<file path="config.mk">
export PLATFORM = ihp-sg13g2
export DESIGN_NAME = countdown_multi_flat
export DESIGN_NICKNAME = d
export VERILOG_FILES = /design/src/rtl/countdown_multi_if.sv /design/src/rtl/countdown_multi.sv /design/src/flat_wrapper.sv
export SDC_FILE = /design/constraint.sdc
export NUM_CORES = 1
export LEC_CHECK = 0
export BUFFER_PORTS_ARGS = -buffer_cell sg13g2_buf_2
export CORE_MARGIN = 20
export CORE_UTILIZATION = 48
export CTS_CLUSTER_SIZE = 5
export DETAILED_ROUTE_END_ITERATION = 10
export PLACE_DENSITY = 0.78
export SLEW_MARGIN = 20
export SYNTH_ARGS = -nofsm -noshare
export SYNTH_HDL_FRONTEND = slang
export SYNTH_SLANG_ARGS = --single-unit
</file>
<file path="constraint.sdc">
create_clock -name clk -period 1.1 [get_ports clk]
set_input_delay 0.22 -clock clk [delete_from_list [all_inputs] [get_ports clk]]
set_output_delay 0.22 -clock clk [all_outputs]
set_load 0.01 [all_outputs]
</file>
<file path="src/rtl/countdown_multi_if.sv">
// rtl/countdown_multi_if.sv - control/status bundle for the multi-channel countdown timer
interface countdown_multi_if #(
    parameter int CHANNELS   = 4,
    parameter int COUNT_BITS = 8
);
    logic                           tick;
    logic                           enable;
    logic [CHANNELS-1:0]            start;
    logic [CHANNELS-1:0]            abort;
    logic [CHANNELS-1:0]            hold;
    logic [CHANNELS-1:0]            reload_mode;
    logic [CHANNELS*COUNT_BITS-1:0] count_from;
    logic [CHANNELS*COUNT_BITS-1:0] current_count;
    logic [CHANNELS-1:0]            running;
    logic [CHANNELS-1:0]            timeout;
    logic [CHANNELS-1:0]            expired;

    modport master (
        output tick, enable, start, abort, hold, reload_mode, count_from,
        input  current_count, running, timeout, expired
    );

    modport slave (
        input  tick, enable, start, abort, hold, reload_mode, count_from,
        output current_count, running, timeout, expired
    );
endinterface

</file>
<file path="src/rtl/countdown_multi.sv">
// rtl/countdown_multi.sv - CHANNELS independent down-counters sharing one tick strobe
module countdown_multi #(
    parameter int CHANNELS   = 4,
    parameter int COUNT_BITS = 8
) (
    input  logic            clk,
    input  logic            rst_n,
    countdown_multi_if.slave bus
);
    localparam logic [COUNT_BITS-1:0] ONE = COUNT_BITS'(1);

    logic [CHANNELS-1:0][COUNT_BITS-1:0] count_w;
    logic [CHANNELS-1:0]                 running_w;
    logic [CHANNELS-1:0]                 timeout_w;
    logic [CHANNELS-1:0]                 expired_w;

    for (genvar i = 0; i < CHANNELS; i++) begin : g_ch
        typedef enum logic [1:0] {S_IDLE, S_RUN, S_DONE} state_t;

        state_t                state_q;
        logic [COUNT_BITS-1:0] count_q;
        logic                  running_q;
        logic                  timeout_q;
        logic                  expired_q;
        logic [COUNT_BITS-1:0] load_d;
        logic                  dec_d;

        assign load_d = bus.count_from[i*COUNT_BITS +: COUNT_BITS];
        assign dec_d  = bus.tick & bus.enable & ~bus.hold[i];

        // abort beats start beats the tick; a zero load expires at once
        always_ff @(posedge clk or negedge rst_n) begin
            if (!rst_n) begin
                state_q   <= S_IDLE;
                count_q   <= '0;
                running_q <= 1'b0;
                timeout_q <= 1'b0;
                expired_q <= 1'b0;
            end else begin
                timeout_q <= 1'b0;
                if (bus.abort[i]) begin
                    state_q   <= S_IDLE;
                    count_q   <= '0;
                    running_q <= 1'b0;
                    expired_q <= 1'b0;
                end else if (bus.start[i]) begin
                    count_q <= load_d;
                    if (load_d != '0) begin
                        state_q   <= S_RUN;
                        running_q <= 1'b1;
                        expired_q <= 1'b0;
                    end else begin
                        state_q   <= S_DONE;
                        running_q <= 1'b0;
                        timeout_q <= 1'b1;
                        expired_q <= 1'b1;
                    end
                end else if (state_q == S_RUN && dec_d) begin
                    if (count_q > ONE) begin
                        count_q <= count_q - ONE;
                    end else if (bus.reload_mode[i] && load_d != '0) begin
                        count_q   <= load_d;
                        timeout_q <= 1'b1;
                    end else begin
                        state_q   <= S_DONE;
                        count_q   <= '0;
                        running_q <= 1'b0;
                        timeout_q <= 1'b1;
                        expired_q <= 1'b1;
                    end
                end
            end
        end

        assign count_w[i]   = count_q;
        assign running_w[i] = running_q;
        assign timeout_w[i] = timeout_q;
        assign expired_w[i] = expired_q;
    end

    assign bus.current_count = count_w;
    assign bus.running       = running_w;
    assign bus.timeout       = timeout_w;
    assign bus.expired       = expired_w;
endmodule

</file>
<file path="src/flat_wrapper.sv">
// flat-port wrapper written by rule: the top's interface ports become plain ports
module countdown_multi_flat 
#(
    parameter int CHANNELS   = 4,
    parameter int COUNT_BITS = 8
)
  (clk, rst_n, bus_tick, bus_enable, bus_start, bus_abort, bus_hold, bus_reload_mode, bus_count_from, bus_current_count, bus_running, bus_timeout, bus_expired);
  countdown_multi_if #(.CHANNELS(CHANNELS), .COUNT_BITS(COUNT_BITS)) bus_i ();
  input  logic clk;
  input  logic rst_n;
  input wire logic [$bits(bus_i.tick)-1:0] bus_tick;
  input wire logic [$bits(bus_i.enable)-1:0] bus_enable;
  input wire logic [$bits(bus_i.start)-1:0] bus_start;
  input wire logic [$bits(bus_i.abort)-1:0] bus_abort;
  input wire logic [$bits(bus_i.hold)-1:0] bus_hold;
  input wire logic [$bits(bus_i.reload_mode)-1:0] bus_reload_mode;
  input wire logic [$bits(bus_i.count_from)-1:0] bus_count_from;
  output wire logic [$bits(bus_i.current_count)-1:0] bus_current_count;
  output wire logic [$bits(bus_i.running)-1:0] bus_running;
  output wire logic [$bits(bus_i.timeout)-1:0] bus_timeout;
  output wire logic [$bits(bus_i.expired)-1:0] bus_expired;
  assign bus_i.tick = bus_tick;
  assign bus_i.enable = bus_enable;
  assign bus_i.start = bus_start;
  assign bus_i.abort = bus_abort;
  assign bus_i.hold = bus_hold;
  assign bus_i.reload_mode = bus_reload_mode;
  assign bus_i.count_from = bus_count_from;
  assign bus_current_count = bus_i.current_count;
  assign bus_running = bus_i.running;
  assign bus_timeout = bus_i.timeout;
  assign bus_expired = bus_i.expired;
  countdown_multi #(.CHANNELS(CHANNELS), .COUNT_BITS(COUNT_BITS)) u_core (.clk(clk), .rst_n(rst_n), .bus(bus_i));
endmodule
</file>
# == Yosys cells after proc, flatten, opt, wreduce, memory -nomap -nowiden ==
# Index checks and enable logic that the tools add are counted.
# Widths: inputs -> output; s select.
# classes
n_addsub,4
multipliers,0
div_mod_pow,0
magnitude_cmp,4
eq_ne,12
shifts,0
n_mux,108
bitwise,9
reduce_logical,20
# op_table
op,count
$mux 8,20
$mux 1,64
$mux 2,24
$gt 8x1->1 const B,4
$reduce_bool 8->1,4
$sub 8x1->8 const B,4
$ne 3x3->1 const B,8
$reduce_and 3->1,4
$reduce_bool 3->1,4
$eq 2x1->1 const B,4
$logic_and 1x1->1,8
$and 1x1->1,5
$not 1->1,4
# totals
register_bits,52
latch_bits,0
mem_bits_rw,0
rom_bits,0
in_bits,52
out_inout_bits,44
elab_cells,177
n_memories,0

# == Depth between registers and ports, before layout ==
# Gate-level depths: netlist of run 1.
# logic_depth
ltp_word,7
mapped_depth,7
ltp_nobuf,6

# == Worst setup path before layout of run 1 ==
# OpenSTA, ideal clock, no wires.
# synth_timing
path_kind,input to register
from,in bus_enable
to,reg u_core.g_ch[0].count_q[4]
setup_time_ns,0.119
arrival_time_ns,1.060
required_ns,0.981
slack_ns,-0.079
cell_stages,7
path_buffers,1
path_cell_list,nand2_2 > or4_1 > buf_1 > nor3_1 > mux2_1 > and2_1 > a21o_1
# synth_between
elab_chain_len,4
# synth_lines
item,line,text
start: declaration,flat_wrapper.sv:12,input wire logic [$bits(bus_i.enable)-1:0] bus_enable;
$and 1x1->1 (2 in series),countdown_multi.sv:29,assign dec_d = bus.tick & bus.enable & ~bus.hold[i];
$logic_and 1x1->1,countdown_multi.sv:58,end else if (state_q == S_RUN && dec_d) begin
$reduce_bool 3->1 (no source line),--,
end signal: assignment,countdown_multi.sv:47,count_q <= load_d;
end signal: assignment,countdown_multi.sv:60,count_q <= count_q - ONE;
end signal: assignment,countdown_multi.sv:62,count_q <= load_d;
end: declaration,countdown_multi.sv:21,logic [COUNT_BITS-1:0] count_q;
# Every way passes these cells.
# A chain may end at the register's enable or synchronous reset.

# == Final worst setup path of run 1 ==
# layout_timing
from,reg u_core.g_ch[2].count_q[7]
to,reg u_core.g_ch[2].state_q[1]
# layout_between
elab_chain_len,3
# layout_lines
item,line,text
start: declaration,countdown_multi.sv:21,
start signal: assignment,countdown_multi.sv:47,
start signal: assignment,countdown_multi.sv:60,
start signal: assignment,countdown_multi.sv:62,
$gt 8x1->1,countdown_multi.sv:59,if (count_q > ONE) begin
$ne 3x3->1 (no source line),--,
$reduce_and 3->1 (no source line),--,
end signal: assignment,countdown_multi.sv:49,state_q <= S_RUN;
end signal: assignment,countdown_multi.sv:53,state_q <= S_DONE;
end signal: assignment,countdown_multi.sv:65,state_q <= S_DONE;
end: declaration,countdown_multi.sv:20,state_t state_q;
# Every way passes these cells.

==> impl_results.md, run 1 <==
* Status: finished, violations left
* Failing checks: negative setup slack
* Slew Viols, Final at 0
* Final Setup Violations at 17
* Mapped Area at 5210 µm²
* DIE HEIGHT at 144 µm
* Initial antenna violation count at 0
* Hold crit path type: primary input to flop
* Setup_tns at -0.716 ns
* Design Area, Final at 7320 µm²
* Clk slew on worst S/H paths at 0.05 ns
* Hold wc startpoint: bus_count_from[31]
* Psw at 801 µW
* Minimum clock period at 1.17 ns
* Final Hold Viols at 0
* Die W at 144 µm
* Highest clock rate at 853 MHz
* R2r startpoint: u_core.g_ch[2].count_q[7]
* Max-fanout violation count at 0
* CTS hold repair buffers at 0
* CTS buffer count at 9
* Switching Fraction at 0.214
* Sequential power share at 0.618
* Crit path kind: flop to flop
* RSZ-0062 raised after global routing: true
* Avg Vias per Cell at 5.87
* P_int at 2.94 mW
* Sink Count at 44
* Final design utilization at 0.719
* Total core area at 10200 µm²
* Antenna diodes at 0
* Worst setup EP type: flop
* Max-cap viol count at 0
* PnR worst setup slack at -0.0719 ns
* Distinct cell type count of the synthesized netlist at 32
* Starting density of the core at 0.512
* Die ar. at 20800 µm²
* Critical path origin: u_core.g_ch[2].count_q[7]
* DR iter-0 viols at 280
* Layout Nets at 636
* DR DRC count at 0
* Total GRT Usage at 0.0884
* Synth-to-Final Area Change at 40.4%
* Mean area per synthesized cell at 14.4 µm²
* Root Buffer: buf_4
* Post-layout power at 3.74 mW
* GR Overflow Total at 0
* Relative slew slack at 0.875
* Combinational Power Share at 0.186
* Post-Syn Instances at 362
* Worst slew pin tran at 0.312 ns
* Vias in the first global route at 3281
* Largest net degree at the start of global routing at 9
* Warning count from the yosys run at 1
* Total wire length at 14400 µm
* Num rows at 26
* Tap cells at 0
* Power Density at 510 nW/µm²
* H-tree levels at 3
* First-pass GRT wire length at 21300 µm
* IO Count at 96
* Total vias in the final route at 3460
* Worst Path Required at 1.18 ns
* Worst-Skew Late Latency at 0.22 ns
* Gpl congestion at 0.531
* Syn_nets at 414
* Peak supply drop at 6.27 mV
* Clock power share at 0.195
* First-pass DRT Iterations at 4
* Number of routed nets with antenna violations at 0
* CP Data Arrival Time at 1.25 ns
* Clock buffer depth at 2
* LEAKAGE at 219 nW
* #FFs+latches synth at 44
* # fillers at 517
* Layout cell share with drive strength beyond 1 at 0.301
* CTS tree: done
* DP Area at 6740 µm²
* Seq/Total Area, Yosys at 0.413
* Final setup skew at 0.00516 ns
* Largest fanout on the critical path at 4
* Period utilization at 1.07
* IO Port Bufs at 95
* Dpl hpwl at 11200 µm
* Critical Path Start Type: flop
* DR WL/cell at 24.4 µm
area by class of cell:
type | count | area (µm²) | share of cell area
Multi-Input combinational cell | 266 | 2840 | 0.389
Timing Repair Buffer | 233 | 1960 | 0.268
Clock inverter | 4 | 21.8 | 0.00297
Inverter | 30 | 165 | 0.0225
Clock buffer | 12 | 152 | 0.0208
Sequential cell | 44 | 2180 | 0.298
metal layers:
metal | routed length [µm] | track usage | vias up
Metal4 | 664 | 0.00110 | 0
Metal3 | 5590 | 0.124 | 125
Metal2 | 8110 | 0.244 | 1581
Metal1 | - | - | 1754
Metal5 | 0 | 0 | -
cells by family (layout without fill, tap and decap cells):
family          Yosys count  in the layout  synth area share
simple gates            166            166             0.305
flops                    44             44             0.413
mux                      12             12            0.0418
compound gates           88             88             0.174
buf+inv                  52            279            0.0658
Yosys cell counts:
| master | count | area (µm²) |
|---|---|---|
| and4_1 | 1 | 14.5 |
| a21oi_2 | 2 | 29.0 |
| nand3b_1 | 7 | 88.9 |
| or3_1 | 2 | 25.4 |
| a22oi_1 | 17 | 184 |
| nor3_1 | 11 | 99.8 |
| and3_1 | 3 | 38.1 |
| nand2_2 | 2 | 21.8 |
| nand4_1 | 6 | 65.3 |
| nor2_2 | 1 | 10.9 |
| nor4_1 | 10 | 109 |
| nand2_1 | 36 | 261 |
| a21oi_1 | 25 | 227 |
| a21o_1 | 11 | 140 |
| nor3_2 | 3 | 49.0 |
| or2_1 | 3 | 27.2 |
| buf_2 | 2 | 18.1 |
| or4_1 | 4 | 58.1 |
| buf_1 | 19 | 138 |
| nand2b_1 | 13 | 118 |
| buf_8 | 1 | 23.6 |
| nor4_2 | 5 | 109 |
| nor2_1 | 24 | 174 |
| inv_1 | 30 | 163 |
| nand3_1 | 16 | 145 |
| mux2_1 | 12 | 218 |
| dfrbpq_1 | 44 | 2160 |
| a221oi_1 | 5 | 72.6 |
| nor2b_1 | 8 | 72.6 |
| and2_1 | 9 | 81.6 |
| o21ai_1 | 28 | 254 |
| or2_2 | 2 | 21.8 |
metrics by stage:
step	cells	hold WS [ns]	setup slack [ns]
after floorplan	362	0.273	-0.0366
after global placement	542	0.295	-0.179
after detailed placement	542	0.308	-0.247
after CTS	568	0.149	-0.0852
after global routing	589	0.136	-0.152
final	589	0.160	-0.0719
power by group through the flow:
stage          Clock [mW]  Combinational (mW)  Sequential, mW
6_report            0.730               0.696            2.31
4_1_cts             0.746               0.645            2.31
3_3_place_gp            0               0.601            2.33
2_1_floorplan           0               0.273            2.35
3_5_place_dp            0               0.621            2.33
5_1_grt             0.807               0.758            2.32
state kept, by name, summed over array words and instances (netlist names):
signal / cells
u_core.g_ch.count_q: 32
u_core.g_ch.expired_q: 1
u_core.g_ch.state_q: 7
u_core.g_ch.timeout_q: 4
what timing repair did:
action	in CTS	in global routing
setup endpoints to repair	23	42
pin swaps	33	37
setup buffers	10	25
resized for setup	16	29
cells in the final DEF, fill, tap and decap left out, types with 12 or more instances in the layout:
cell	synthesis	final
buf_1	19	123
buf_2	2	108
inv_1	30	33
dfrbpq_1	44	31
o21ai_1	28	28
nand2_1	36	27
a21oi_1	25	22
nor2_1	24	20
a22oi_1	17	17
nand3_1	16	16
nand2b_1	13	13
dfrbpq_2	0	13
mux2_1	12	12
worst paths after layout:
check                                                  to  slack [ns]  depth (start not counted)
worst max-delay path            u_core.g_ch[2].state_q[1]       -0.07                          7
max in group asynchronous       u_core.g_ch[1].count_q[1]        0.53                          2
worst min-delay path            u_core.g_ch[3].count_q[7]        0.16                          3
worst min register to register  u_core.g_ch[1].count_q[7]        0.32                          2
worst max register to register  u_core.g_ch[2].state_q[1]       -0.07                          7
min in group asynchronous       u_core.g_ch[3].count_q[7]        0.27                          1
critical path: stages (launching register included):
cell and delay (ns):
dfrbpq_1 0.18, or4_1 0.23, nor4_2 0.09, buf_2 0.12, nand2_2 0.06, buf_1 0.08
a21o_1 0.12, a221oi_1 0.14
(Power assumes the default switching activity.)
==> run 2, diff against run 1 <==
Settings changed: CORE_UTILIZATION 48 to 53, PLACE_DENSITY 0.78 to 0.82, TNS_END_PERCENT from default to 10.
Clock period 1.1 ns to 1.3 ns, I/O delays scaled along.
==> impl_results.md, run 2 (synthesis gave the netlist of run 1 again) <==
* Total wire length at 12000 µm
* Largest fanout on the critical path at 6
* Clock buffer depth at 2
* # fillers at 473
* Crit path kind: flop to flop
* IO Port Bufs at 95
* Max Used Layer: Metal4
* Dpl hpwl at 9890 µm
* First-pass GRT wire length at 19000 µm
* Critical Path Start Type: flop
* Clk slew on worst S/H paths at 0.05 ns
* DR iter-0 viols at 254
* DRT Metal2 WL at 6320 µm
* Area of the multi-input gates at 2730 µm²
* Final Hold Viols at 0
* Number of routed nets with antenna violations at 0
* Avg Vias per Cell at 6.17
* Num rows at 25
* Storage element area at 2160 µm²
* P_int at 2.39 mW
* Metal4 routed WL at 329 µm
* CTS tree: done
* Status: completed
* Max-fanout violation count at 0
* Vias in the first global route at 3026
* DIE HEIGHT at 139 µm
* Synth-to-Final Area Change at 22.0%
* Antenna diodes at 0
* Psw at 618 µW
* GR Overflow Total at 0
* Final Setup Violations at 0
* Final setup skew at 0.00760 ns
* Period utilization at 0.961
* Layout cell share with drive strength beyond 1 at 0.259
* Worst Path Required at 1.38 ns
* Sequential power share at 0.653
* IO Count at 96
* LEAKAGE at 221 nW
* Clock power share at 0.194
* Total GRT Usage at 0.0850
* Power Density at 472 nW/µm²
* Tap cells at 0
* Most frequent cells in the layout: buf_2, dfrbpq_1, nand2_1
* Design Area, Final at 6360 µm²
* Slew Viols, Final at 0
* CTS buffer count at 9
* Die ar. at 19400 µm²
* CTS hold repair buffers at 0
* RSZ-0062 raised after global routing: true
* Biggest register: u_core.g_ch.count_q
* DP Area at 6200 µm²
* Total core area at 9340 µm²
* Post-layout power at 3.00 mW
* Switching Fraction at 0.206
* Worst slew pin tran at 0.288 ns
* Sink Count at 44
* DR DRC count at 0
* CP Data Arrival Time at 1.33 ns
* First-pass DRT Iterations at 4
* Relative slew slack at 0.885
* Highest clock rate at 801 MHz
* H-tree levels at 3
* Starting density of the core at 0.558
* DR WL Metal3 at 5320 µm
* Largest net degree at the start of global routing at 9
* Layout Nets at 536
* Initial antenna violation count at 0
* Worst-Skew Late Latency at 0.23 ns
* Hold crit path type: primary input to flop
* Worst setup EP type: flop
* Minimum clock period at 1.25 ns
* Total vias in the final route at 2998
* Largest register FFs at 32
* Combinational Power Share at 0.153
* DR WL/cell at 24.6 µm
* Die W at 139 µm
* Root Buffer: buf_4
* Gpl congestion at 0.553
* Max-cap viol count at 0
* Commonest non-fill, non-tap cell in the layout: buf_2
* Peak supply drop at 3.88 mV
* Largest registers: u_core.g_ch.count_q (32), u_core.g_ch.state_q (7), u_core.g_ch.timeout_q (4)
-- run 2: changes by cell type in the layout (fill, tap and decap cells not counted), moves of 7 or more --
cell / previous run / this run
buf_1: 123 / 32
dfrbpq_1: 31 / 44
dfrbpq_2: 13 / 0
nand2_1: 27 / 36
nand2_2: 11 / 2
buf_2: 108 / 100
nor3_1: 4 / 11
nor3_2: 10 / 3
-- run 2: final timing paths --
check | from | endpoint | slack [ns] | cells after the start
hold / removal | bus_abort[2] | u_core.g_ch[2].state_q[1] | 0.18 | 2
setup / recovery | u_core.g_ch[1].count_q[1] | u_core.g_ch[1].expired_q | 0.05 | 6
min in group asynchronous | rst_n | u_core.g_ch[2].count_q[7] | 0.28 | 1
setup reg to reg | u_core.g_ch[1].count_q[1] | u_core.g_ch[1].expired_q | 0.05 | 6
hold reg to reg | u_core.g_ch[1].count_q[7] | u_core.g_ch[1].count_q[7] | 0.32 | 2
max in group asynchronous | rst_n | u_core.g_ch[1].timeout_q | 0.70 | 3
-- run 2: area by class of cell --
class,count,area share
sequential,44,0.339
clock inverter,4,0.00342
multi-input combinational,266,0.429
timing repair buffer,133,0.183
clock buffer,9,0.0205
inverter,30,0.0257
-- run 2: worst max-delay path, stage by stage (launching register included) --
cell and delay (ns):
dfrbpq_1 0.23, or4_1 0.26, nor3_2 0.13, buf_2 0.13, and2_1 0.11, o21ai_1 0.09
a221oi_1 0.16
-- run 2: power groups by stage --
stage / logic (mW) / registers (mW) / clock network, mW
2_1_floorplan: 0.231 / 1.99 / 0
3_3_place_gp: 0.447 / 1.98 / 0
3_5_place_dp: 0.456 / 1.98 / 0
4_1_cts: 0.458 / 1.96 / 0.594
5_1_grt: 0.505 / 1.97 / 0.648
6_report: 0.459 / 1.96 / 0.582
-- run 2: routing by layer --
metal,GRT usage,up-vias
Metal3,0.134,69
Metal2,0.216,1375
Metal1,-,1554
Metal4,0,0
Metal5,0,-
-- run 2: timing repair --
action | 4_1_cts | 5_1_grt
endpoints found under the setup margin | 0 | 6
setup buffers | 0 | 0
gates resized for setup | 0 | 2
-- run 2: through the flow --
step	hold WS, ns	instances	util	setup TNS (ns)	setup WS [ns]
2_1_floorplan	0.280	362	-	0	0.0811
3_3_place_gp	0.295	473	0.663	-0.0743	-0.0683
3_5_place_dp	0.311	473	0.663	-0.259	-0.0845
4_1_cts	0.163	486	0.679	0	0.0269
5_1_grt	0.155	486	0.681	-0.00196	-0.00196
6_report	0.180	486	0.681	0	0.0508
